==> src/rtl/fusion_pkg.sv <==
// Shared definitions for the fusion product path: precision mode encodings,
// accumulator FSM states and the default accumulator width.
package fusion_pkg;

  localparam int unsigned ACC_W_DEFAULT = 24;

  localparam logic [1:0] MODE_8B   = 2'b00;
  localparam logic [1:0] MODE_4B   = 2'b01;
  localparam logic [1:0] MODE_2B   = 2'b10;
  localparam logic [1:0] MODE_RSVD = 2'b11;

  typedef enum logic [1:0] {
    ST_IDLE  = 2'b00,
    ST_ACCUM = 2'b01,
    ST_HOLD  = 2'b10
  } state_t;

endpackage

==> src/rtl/fusion_lane_extract.sv <==
// Splits a fusion_unit product word into four lanes according to the precision
// mode, sign- or zero-extending each lane to the accumulator width.
module fusion_lane_extract
  import fusion_pkg::*;
#(
  parameter int unsigned ACC_W = ACC_W_DEFAULT
) (
  input  logic [15:0]            product,
  input  logic [1:0]             mode,
  input  logic                   sgn,
  output logic [3:0][ACC_W-1:0]  lanes
);

  always_comb begin
    lanes = '0;
    case (mode)
      MODE_4B: begin
        lanes[0] = {{(ACC_W-8){sgn & product[7]}},  product[7:0]};
        lanes[1] = {{(ACC_W-8){sgn & product[15]}}, product[15:8]};
      end
      MODE_2B: begin
        for (int unsigned k = 0; k < 4; k++) begin
          lanes[k] = {{(ACC_W-4){sgn & product[4*k+3]}}, product[4*k +: 4]};
        end
      end
      // Reserved mode extracts as 8x8; the error flag is raised by the accumulator.
      default: begin
        lanes[0] = {{(ACC_W-16){sgn & product[15]}}, product};
      end
    endcase
  end

endmodule

==> src/rtl/fusion_accumulator.sv <==
// Per-lane dot-product accumulator downstream of fusion_unit: accumulates a
// burst of product beats and presents the four lanes on a valid/ready output.
module fusion_accumulator
  import fusion_pkg::*;
#(
  parameter int unsigned ACC_W  = ACC_W_DEFAULT,
  parameter int unsigned PROD_W = 16
) (
  input  logic                 clk,
  input  logic                 nrst,
  input  logic                 in_valid,
  output logic                 in_ready,
  input  logic [PROD_W-1:0]    product,
  input  logic [1:0]           mode,
  input  logic                 sx,
  input  logic                 sy,
  input  logic                 in_last,
  output logic                 out_valid,
  input  logic                 out_ready,
  output logic [4*ACC_W-1:0]   acc_out,
  output logic [1:0]           out_mode,
  output logic [15:0]          beat_cnt,
  output logic                 mode_err
);

  state_t                 state;
  state_t                 state_next;
  logic                   accept;
  logic [1:0]             mode_q;
  logic                   sgn_q;
  logic [1:0]             ext_mode;
  logic                   ext_sgn;
  logic [3:0][ACC_W-1:0]  lanes;
  logic [3:0][ACC_W-1:0]  acc;

  assign accept = in_valid & in_ready;

  // First beat of a burst extracts with its own mode/sign; later beats use the latched ones.
  assign ext_mode = (state == ST_IDLE) ? mode : mode_q;
  assign ext_sgn  = (state == ST_IDLE) ? (sx | sy) : sgn_q;

  fusion_lane_extract #(
    .ACC_W (ACC_W)
  ) u_extract (
    .product (product),
    .mode    (ext_mode),
    .sgn     (ext_sgn),
    .lanes   (lanes)
  );

  always_ff @(posedge clk or negedge nrst) begin
    if (!nrst) begin
      state <= ST_IDLE;
    end else begin
      state <= state_next;
    end
  end

  always_comb begin
    state_next = state;
    case (state)
      ST_IDLE, ST_ACCUM: begin
        if (accept) begin
          state_next = in_last ? ST_HOLD : ST_ACCUM;
        end
      end
      ST_HOLD: begin
        if (out_valid && out_ready) begin
          state_next = ST_IDLE;
        end
      end
      default: state_next = ST_IDLE;
    endcase
  end

  always_comb begin
    in_ready = (state != ST_HOLD);
  end

  always_ff @(posedge clk or negedge nrst) begin
    if (!nrst) begin
      acc       <= '0;
      mode_q    <= MODE_8B;
      sgn_q     <= 1'b0;
      beat_cnt  <= '0;
      mode_err  <= 1'b0;
      out_valid <= 1'b0;
    end else begin
      out_valid <= (state_next == ST_HOLD);
      if (accept) begin
        if (state == ST_IDLE) begin
          acc      <= lanes;
          mode_q   <= mode;
          sgn_q    <= sx | sy;
          beat_cnt <= 16'd1;
          mode_err <= (mode == MODE_RSVD);
        end else begin
          for (int unsigned k = 0; k < 4; k++) begin
            acc[k] <= acc[k] + lanes[k];
          end
          if (beat_cnt != '1) begin
            beat_cnt <= beat_cnt + 16'd1;
          end
          if (mode != mode_q) begin
            mode_err <= 1'b1;
          end
        end
      end
    end
  end

  assign acc_out  = acc;
  assign out_mode = mode_q;

endmodule

==> config.mk <==
export PLATFORM = asap7
export DESIGN_NAME = fusion_accumulator
export DESIGN_NICKNAME = d
export VERILOG_FILES = /design/src/rtl/fusion_pkg.sv /design/src/rtl/fusion_lane_extract.sv /design/src/rtl/fusion_accumulator.sv
export SDC_FILE = /design/constraint.sdc
export NUM_CORES = 1
export LEC_CHECK = 0
export BUFFER_PORTS_ARGS = -buffer_cell BUFx2_ASAP7_75t_R
export CORE_AREA = 1 1 29.9 30.1
export CORNER = TC
export DETAILED_ROUTE_END_ITERATION = 6
export DIE_AREA = 0 0 30.9 31.1
export PLACE_DENSITY = 0.44
export RECOVER_POWER = 25
export SYNTH_ARGS = -nofsm -noshare
export SYNTH_HDL_FRONTEND = slang
export SYNTH_SLANG_ARGS = --single-unit
==> constraint.sdc <==
# times in ps, capacitances in fF
create_clock -name clk -period 1100 [get_ports clk]
set_input_delay 55 -clock clk [delete_from_list [all_inputs] [get_ports clk]]
set_output_delay 55 -clock clk [all_outputs]
set_load 2 [all_outputs]
==> results of run 1 <==
## repair_timing
action | CTS | global route
endpoints found under the hold margin | 29 | 0
setup endpoints to repair | 0 | 0
hold buffers | 6 | 0
setup buffers | 0 | 0
## final cells by class
type | instances | share of cell area [%]
multi-input combinational | 1251 | 61.28
inverter | 178 | 3.577
clock buffer | 20 | 2.636
tie | 118 | 2.362
tap | 268 | 3.577
timing repair buffer | 160 | 5.472
sequential | 118 | 20.47
clock inverter | 12 | 0.6206
## tightest hold or removal path, cell delays in order
cell and delay [ps]:
BUFx2 23, AOI22x1 15, OAI22x1 10
## per-layer routing
metal	wire length (um)	vias up	part of all wire [%]	track usage, %
M7	0	-	0	0
M5	175	0	2.7	1.938
M2	2600	10309	41	18.21
M3	3143	980	49	15.97
M1	-	6365	-	-
M6	0	0	0	0
M4	491	124	7.7	2.195
## cell usage after synthesis (all sizes together) (3+ instances only)
library cell,n,area (um2)
AOI221,5,1.021
AND5,19,2.216
AO22,19,2.493
OR3,97,8.486
NOR3,9,1.443
AOI22,50,7.290
OA211,48,5.599
NAND2,77,6.794
INV,178,7.815
DFFASRHQN,118,44.73
AO32,42,4.899
AOI211,5,0.8748
OR5,15,1.750
MAJ,16,2.100
AO211,5,1.166
AND4,49,5.001
OA22,11,1.604
OAI21,78,9.098
OR4,38,3.878
AO21,207,18.12
AO221,14,2.041
NOR2,60,5.249
AO31,4,0.9331
OA33,3,0.4374
AND3,83,7.261
OA31,6,1.312
NAND3,6,0.9623
XNOR2,38,6.109
AOI21,21,2.449
BUF,153,11.47
OAI22,14,2.041
AND2,69,6.094
OR2,36,3.149
FA,6,1.225
OA21,93,9.492
## cells in the final DEF (no fill, tap or decap), types with 9 or more instances in the layout
cell / count
AND2x2: 68
AND3x1: 83
AND4x1: 49
AND5x1: 19
AO21x1: 206
AO221x1: 14
AO22x1: 19
AO32x1: 42
AOI21x1: 21
AOI22x1: 50
BUFx16f: 16
BUFx2: 149
BUFx3: 10
DFFASRHQNx1: 118
INVx1: 176
MAJx2: 16
NAND2x1: 76
NOR2x1: 60
NOR3x1: 9
OA211x2: 48
OA21x2: 93
OA22x2: 11
OAI21x1: 78
OAI22x1: 14
OR2x2: 36
OR3x1: 97
OR4x1: 38
OR5x1: 15
TIEHIx1: 118
XNOR2x2: 37
## path summary, 6_finish.rpt
| check | endpoint | startpoint | slack [ps] | cells past startpoint |
|---|---|---|---|---|
| min reg2reg | mode_err | mode_err | 58 | 1 |
| max | acc_out[46] | out_valid | 279 | 17 |
| max in group asynchronous | acc_out[82] | nrst | 811 | 4 |
| max reg2reg | acc_out[46] | out_valid | 279 | 17 |
| min | acc_out[3] | product[3] | 7 | 3 |
| min in group asynchronous | beat_cnt[0] | nrst | 18 | 3 |
## where the power goes
part	total (mW)	internal [mW]	switching, mW
logic	0.667	0.309	0.358
clock network	0.191	0.116	0.0752
registers	0.291	0.184	0.107
## flip-flops by register name (all words and copies together), names as in the netlist
| name | count |
|---|---|
| out_valid | 1 |
| out_mode | 2 |
| sgn_q | 1 |
| mode_err | 1 |
| state | 1 |
| acc_out | 96 |
| beat_cnt | 16 |
## logic make-up (layout without fill, tap and decap cells)
logic type | count (synthesis) | count (layout) | synth area share (%)
adders and majority gates | 22 | 22 | 1.679
other | 1 | 118 | 0.02209
buffers and inverters | 331 | 370 | 9.744
AOI/OAI and AO/OA | 631 | 631 | 36.30
DFF | 118 | 118 | 22.60
xor gates and xnor gates | 40 | 40 | 3.248
and+or+nand+nor | 558 | 558 | 26.41
==> run metrics, run 1 <==
routed wirelength normalized by instance count 3.016 um; largest stage delay on the critical path roughly 97 ps; final setup margin 278.6 ps; Design Area, Final 218.5 um2; Overall Global Routing Usage 7.887%; number of nets in the final layout 1875; Worst Path Arrival 895 ps; vias in the first global route 15564; Boundary Pins 142; area of the mapped netlist 198.0 um2; H-tree depth 4; worst max-slew margin expressed relative to the limit -51.33%; worst endpoint required time 1174 ps; Post-Synthesis Cells 1701; Pins Over Slew Limit 91; global-route congestion overflow total 0; multi-input gate area in the final layout 133.9 um2; total negative slack for setup checks 0 ps; Worst Setup End Kind flop; Fin. Hold Viols 0; count of TritonRoute iterations in the first routing pass 4; Total Wirelength 6410 um; routed via count divided by cell count 8.366; Clock Path Buffers 2; number of diodes 0; yosys synthesis warning count 1; CTS tree built; Pleak ~160 nW; starting utilization of the core area about a quarter; kind of cell with the highest combined delay on the critical path simple AND/OR/NAND/NOR gates; initial drt markers 431; cell with the biggest individual delay on the critical path NAND2x1; Layout Skew 6.980 ps; crit path kind reg2reg; clock root buffer BUFx8; Total Die Area 961.0 um2; number of standard cells in the layout, taps in and fillers out 2125; smallest hold slack 7.250 ps; slew of the pin with the lowest slew margin 484.3 ps; final period demand of the worst path 821.4 ps; Synth-to-Final Area Change 10.37%; average footprint of a synthesized cell 0.1164 um2; post-synthesis sequential element count 118; port bufs 141; residual DRC count 0; first-pass GRT wire length ~9400 um; number of buffers and inverters on the critical path 2; number of instances in the placed design approximately 2100; number of maximum-capacitance violations 0; Antenna Nets Post-Route 0; last weighted congestion value of the routability-driven placer 0.5541; half-perimeter wire length after placement 4500 um; CP max FO 53; number of clock buffers inserted by TritonCTS 17; Pwr Total 1.149 mW; sequential element share of the synthesized area 22.60%; y dimension of the die 31.10 um; highest ir drop seen on vdd 1639 uV; number of sinks on the clock net 118; most repeated library cell on the critical path OR3x1; critical path launch point type flop; crit share post-route 74.67%; # resized after CTS 0; number of distinct library cells after synthesis 47; largest net degree at the start of global routing 91; pre-CTS WS 293.7 ps; Die W roughly 30 um; insertion delay of the later-clocked pin in the worst-skew pair 84 ps; clock transition at the registers of the reported paths 14 ps; total of fill cells in the finished design 4008; fraction of layout cells with a size suffix above 1 28.65%; FFs w/ async S/R, synth 100.0%; unrepaired setup endpoints after global routing no; result of the run complete, but fails checks; FP Rows between 100 and 150; Setup Viol. Count Final 0; pwr dens 5259 nW/um2; fraction of the core area covered by cells at the end of the flow around a quarter; main flop type after synthesis DFFASRHQNx1; Area after DPL 211.0 um2; FMAX between 1000 and 1500 MHz; area occupied by registers ~45 um2; detailed-route via count 17778; cell breakdown of the critical path BUFx3 > AND2x4 > OR3x1 > NAND2x1 > AOI22x1 > INVx1 > FAx1 > AO221x1 > OA211x2 > MAJx2 > OA31x2 > OR3x1 > AO22x1 > OR3x1 > AND3x1 > OA211x2 > OR3x1; core box area 833.1 um2; violations in the final reports slew limit; type of the tightest min-delay check in2reg
No activity file was read; power rests on OpenSTA's default activity.
==> inputs of run 2 (changes only) <==
- clock period: 1100 -> 810 ps (I/O delays scaled with it)
==> run 2 against run 1 <==
The run still ends with slew limit unresolved. Die area is the same. Sequential power increased by 36%. Core utilization grew 0.11 points. Hold slack gained 2.3 ps. Combinational power is 36% higher. Clock power rose by 39%. Non-clock buffer count up 11. Flip-flop and latch count did not move. Power up 36%. Final area grew 0.41%. Highest routed layer unchanged. Final cell count increased by 0.52%.
==> run metrics, run 2 (synthesis gave the netlist of run 1 again) <==
number of diodes 0; hold path start product[1]; Layout Skew 8.732 ps; Fin. Hold Viols 0; final setup margin 125.4 ps; Total Die Area 961.0 um2; pre-CTS WS 130.0 ps; unrepaired setup endpoints after global routing no; critical path launch point type flop; number of maximum-capacitance violations 0; clock root buffer BUFx8; CP max FO 22; total negative slack for setup checks 0 ps; Clock Path Buffers 2; Pins Over Slew Limit 79; Antenna Nets Post-Route 0; global-route congestion overflow total 0; Total Wirelength 6433 um; core box area 833.1 um2; FP Rows 107; clock transition at the registers of the reported paths 13 ps; residual DRC count 0; starting utilization of the core area between 20% and 30%; number of sinks on the clock net 118; H-tree depth 4; count of TritonRoute iterations in the first routing pass 4; buffers inserted during post-CTS setup optimization 0; crit path kind reg2reg; endpoint of the worst hold-timing path acc_out[1]; CTS tree built; routed via count divided by cell count 8.216; y dimension of the die 31.10 um; half-perimeter wire length after placement roughly 4500 um; smallest hold slack 9.500 ps; fraction of the core area covered by cells at the end of the flow 26.33%; violations in the final reports slew limit; Pleak about 160 nW; Worst Setup End Kind flop; Die W about 31 um; type of the tightest min-delay check in2reg; port bufs between 100 and 150; Design Area, Final 219.4 um2; final period demand of the worst path around 700 ps; Crit Reg-Reg Startpoint out_valid; Setup Viol. Count Final 0; insertion delay of the later-clocked pin in the worst-skew pair between 80 and 90 ps; routed wirelength normalized by instance count 3.012 um; initial drt markers 458; endpoint of the lowest-slack register-to-register path acc_out[42]; Synth-to-Final Area Change 10.82%; Overall Global Routing Usage under 10%; Area after DPL roughly 210 um2; detailed-route via count 17549; pwr dens 7146 nW/um2; Post-CTS Hold Buffers 11; FMAX 1461 MHz; number of nets in the final layout 1886; number of clock buffers inserted by TritonCTS 17; total of fill cells in the finished design 3928; most common cell after layout, fill and taps aside AO21x1; Pwr Total 1.568 mW; result of the run complete, but fails checks; largest net degree at the start of global routing 89; worst reg2reg path depth 17; last weighted congestion value of the routability-driven placer approximately 0.55; Worst Path Arrival 739 ps; crit share post-route 84.52%; highest ir drop seen on vdd between 2000 and 2500 uV; worst endpoint required time 864 ps; number of standard cells in the layout, taps in and fillers out 2136; worst hold stages 4; Boundary Pins 142; vias in the first global route 15194; setup slack, reg-to-reg 125 ps; fraction of layout cells with a size suffix above 1 29.07%; leading cell types in the layout, fill and taps excluded AO21x1 (206), INVx1 (176), BUFx2 (153); Largest register FFs 96; number of instances in the placed design 2093; # resized after CTS 0; first-pass GRT wire length 9320 um; slew of the pin with the lowest slew margin between 300 and 400 ps; worst max-slew margin expressed relative to the limit -21.75%
[run 2: where the power goes]
| group | switching (mW) | internal (mW) |
|---|---|---|
| registers | 0.145 | 0.250 |
| logic | 0.486 | 0.421 |
| clock network | 0.0979 | 0.167 |
[run 2: worst max-delay path by stage]
stage | startpoint | end | cells after the start | slack [ps]
after floorplan | out_valid | acc_out[42] | 19 | 181
after global placement | out_valid | acc_out[44] | 17 | 144
after detailed placement | out_valid | acc_out[44] | 17 | 130
after CTS | out_valid | acc_out[42] | 17 | 131
after global routing | out_valid | acc_out[44] | 17 | 104
final | out_valid | acc_out[42] | 17 | 125
[run 2: layer usage]
layer / global-route usage (%) / wire, um / vias up
M5: 2.071 / 199 / 0
M6: 0 / 0 / 0
M7: 0 / 0 / -
M2: 18.17 / 2632 / 10089
M3: 15.44 / 3066 / 948
M1: - / - / 6387
M4: 2.557 / 534 / 125
[run 2: final cells by class]
cell class              instances  area, um2  area share (%)
well taps                     268      7.815           3.562
flip-flops and latches        118      44.73           20.39
tie cells                     118      5.161           2.353
clock inverters                10     0.8165          0.3722
inverters                     178      7.815           3.562
repair buffers                171      12.90           5.882
clock buffers                  22      6.240           2.844
multi-input cells            1251      133.9           61.04
[run 2: worst max-delay path: stages (launching register included)]
cell and delay (ps):
DFFASRHQNx1 63, BUFx3 48, NAND2x2 30, OR3x1 48
AO21x1 31, AO21x1 27, INVx1 16, FAx1 48
AO221x1 40, OA211x2 28, MAJx2 32, OA31x2 48
OA22x2 39, AND5x1 48, NOR2x1 30, AND5x1 33
AO21x1 23, AOI211x1 15
==> inputs of run 3 (changes only) <==
- PLACE_DENSITY: 0.44 -> 0.45
- clock period: 810 -> 560 ps (I/O delays scaled with it)
==> run 3 against run 2 <==
The flow finishes with violations (slew limit, setup timing). Global-route usage grew 0.24 points. Final area up 6.5%. Via count increased by 5.8%. Worst setup slack lost 130 ps. Hold slack gained 0.19 ps. First-iteration DRC count shrank 3.3%.
==> run metrics, run 3 (synthesis gave the netlist of run 1 again) <==
FP Rows 107; half-perimeter wire length after placement 4799 um; number of nets in the final layout between 2000 and 2500; Clock Path Buffers 2; FMAX 1777 MHz; number of standard cells in the layout, taps in and fillers out approximately 2300; internal power consumption about 1.3 mW; clock network power share between 15 and 20%; Overall Global Routing Usage under 10%; count of TritonRoute iterations in the first routing pass 4; y dimension of the die a little over 30 um; worst endpoint required time 620 ps; initial drt markers 443; detailed-route via count 18562; Synth-to-Final Area Change 18.01%; violations in the final reports slew limit, setup timing; Setup Viol. Count Final 1; core box area 833.1 um2; Area after DPL 223.1 um2; starting utilization of the core area 23.76%; H-tree depth 4; clock transition at the registers of the reported paths 13 ps; Boundary Pins 142; final setup margin -2.792 ps; total of fill cells in the finished design 3995; Pins Over Slew Limit 62; area occupied by registers 44.73 um2; Total Wirelength 6602 um; final period demand of the worst path 562.8 ps; clock root buffer BUFx8; CP max FO 20; type of the tightest min-delay check in2reg; leading cell types in the layout, fill and taps excluded AO21x1 (205), INVx1 (173), BUFx2 (159); Largest register FFs 96; crit share post-route 100.5%; routed wirelength normalized by instance count 2.892 um; number of diodes 0; Worst Setup End Kind flop; Antenna Nets Post-Route 0; switching part of the total 45.89%; insertion delay of the later-clocked pin in the worst-skew pair 85 ps; first-pass GRT wire length 9662 um; switching power 1.093 mW; last weighted congestion value of the routability-driven placer 0.5665; routed via count divided by cell count roughly 8.1; number of sinks on the clock net 118; crit path kind reg2reg; number of instances in the placed design 2215; Worst Path Arrival roughly 620 ps; Pleak 185.8 nW; slew of the pin with the lowest slew margin 358.5 ps; number of maximum-capacitance violations 0; pwr dens 10200 nW/um2; unrepaired setup endpoints after global routing yes; combinational fraction of design power 60.9%; CTS tree built; port bufs roughly 140; number of clock buffers inserted by TritonCTS 17; global-route congestion overflow total 0; Design Area, Final 233.6 um2; pre-CTS WS -26.79 ps; sequential group share of total power 23.6%; worst max-slew margin expressed relative to the limit -12.03%; most common cell after layout, fill and taps aside AO21x1; multi-input gate area in the final layout 134.5 um2; highest ir drop seen on vdd 3298 uV; vias in the first global route around 16000; result of the run complete, but fails checks; total negative slack for setup checks -2.792 ps; Die W about 30 um; Layout Skew 7.699 ps; critical path launch point type flop; residual DRC count 0; Fin. Hold Viols 0; Total Die Area 961.0 um2; fraction of layout cells with a size suffix above 1 34.89%; largest net degree at the start of global routing 62
==> run 3: what timing repair did <==
action / CTS / global route
cloned: 0 / 0
setup buffers: 8 / 12
gates resized for setup: 7 / 6
hold buffers: 17 / 0
pin swaps: 7 / 13
setup endpoints to repair: 15 / 25
hold endpoints to repair: 67 / 0
==> run 3: worst max-delay path, cell delays in order, from the launching register on <==
cell         delay, ps
DFFASRHQNx1         67
BUFx3               29
NAND2x2             17
OR3x2               21
BUFx3               20
NAND2x2             10
BUFx3               36
AND3x1              33
FAx1                33
INVx1               20
AO21x1              29
AO22x1              40
AO22x1              39
OA21x2              22
OR5x1               54
AND2x2              27
AO21x1              22
AOI22x1             14
==> run 3: final cells by class <==
cell class | count | area share, %
clock buffer | 18 | 2.359
clock inverter | 13 | 0.6865
inverter | 178 | 3.364
multi-input combinational | 1251 | 57.59
sequential | 118 | 19.15
tap | 268 | 3.345
tie | 118 | 2.209
timing repair buffer | 319 | 11.30
==> run 3: routing by layer <==
| metal | wire, um | vias to the layer above | share of wire, % | global-route usage, % |
|---|---|---|---|---|
| M1 | - | 6682 | - | - |
| M2 | 2676 | 10715 | 41 | 18.79 |
| M3 | 3203 | 1032 | 49 | 16.22 |
| M4 | 532 | 133 | 8.1 | 2.283 |
| M5 | 189 | 0 | 2.9 | 2.025 |
| M6 | 0 | 0 | 0 | 0 |
| M7 | 0 | - | 0 | 0 |
==> run 3: worst paths after layout <==
| kind | from | slack (ps) | to | cells past startpoint |
|---|---|---|---|---|
| min reg2reg | acc_out[95] | 61 | acc_out[95] | 1 |
| max | state[0] | -3 | acc_out[66] | 17 |
| min | product[0] | 10 | acc_out[0] | 4 |
| min in group asynchronous | nrst | 30 | acc_out[40] | 4 |
| max reg2reg | state[0] | -3 | acc_out[66] | 17 |
| max in group asynchronous | nrst | 294 | acc_out[89] | 5 |
==> run 3: power groups by stage <==
stage	sequential [mW]	combinational [mW]	clock [mW]
2_1_floorplan	0.440	1.22	0
3_3_place_gp	0.564	1.43	0
3_5_place_dp	0.565	1.43	0
4_1_cts	0.561	1.45	0.375
5_1_grt	0.575	1.52	0.385
6_report	0.563	1.45	0.369
==> run 3: per-stage QoR <==
step	utilization [%]	power, mW	hold slack (ps)
2_1_floorplan	-	1.656	6.837
3_3_place_gp	26.78	1.992	44.85
3_5_place_dp	26.78	2.000	45.80
4_1_cts	27.89	2.384	4.061
5_1_grt	28.04	2.483	5.577
6_report	28.04	2.383	9.694
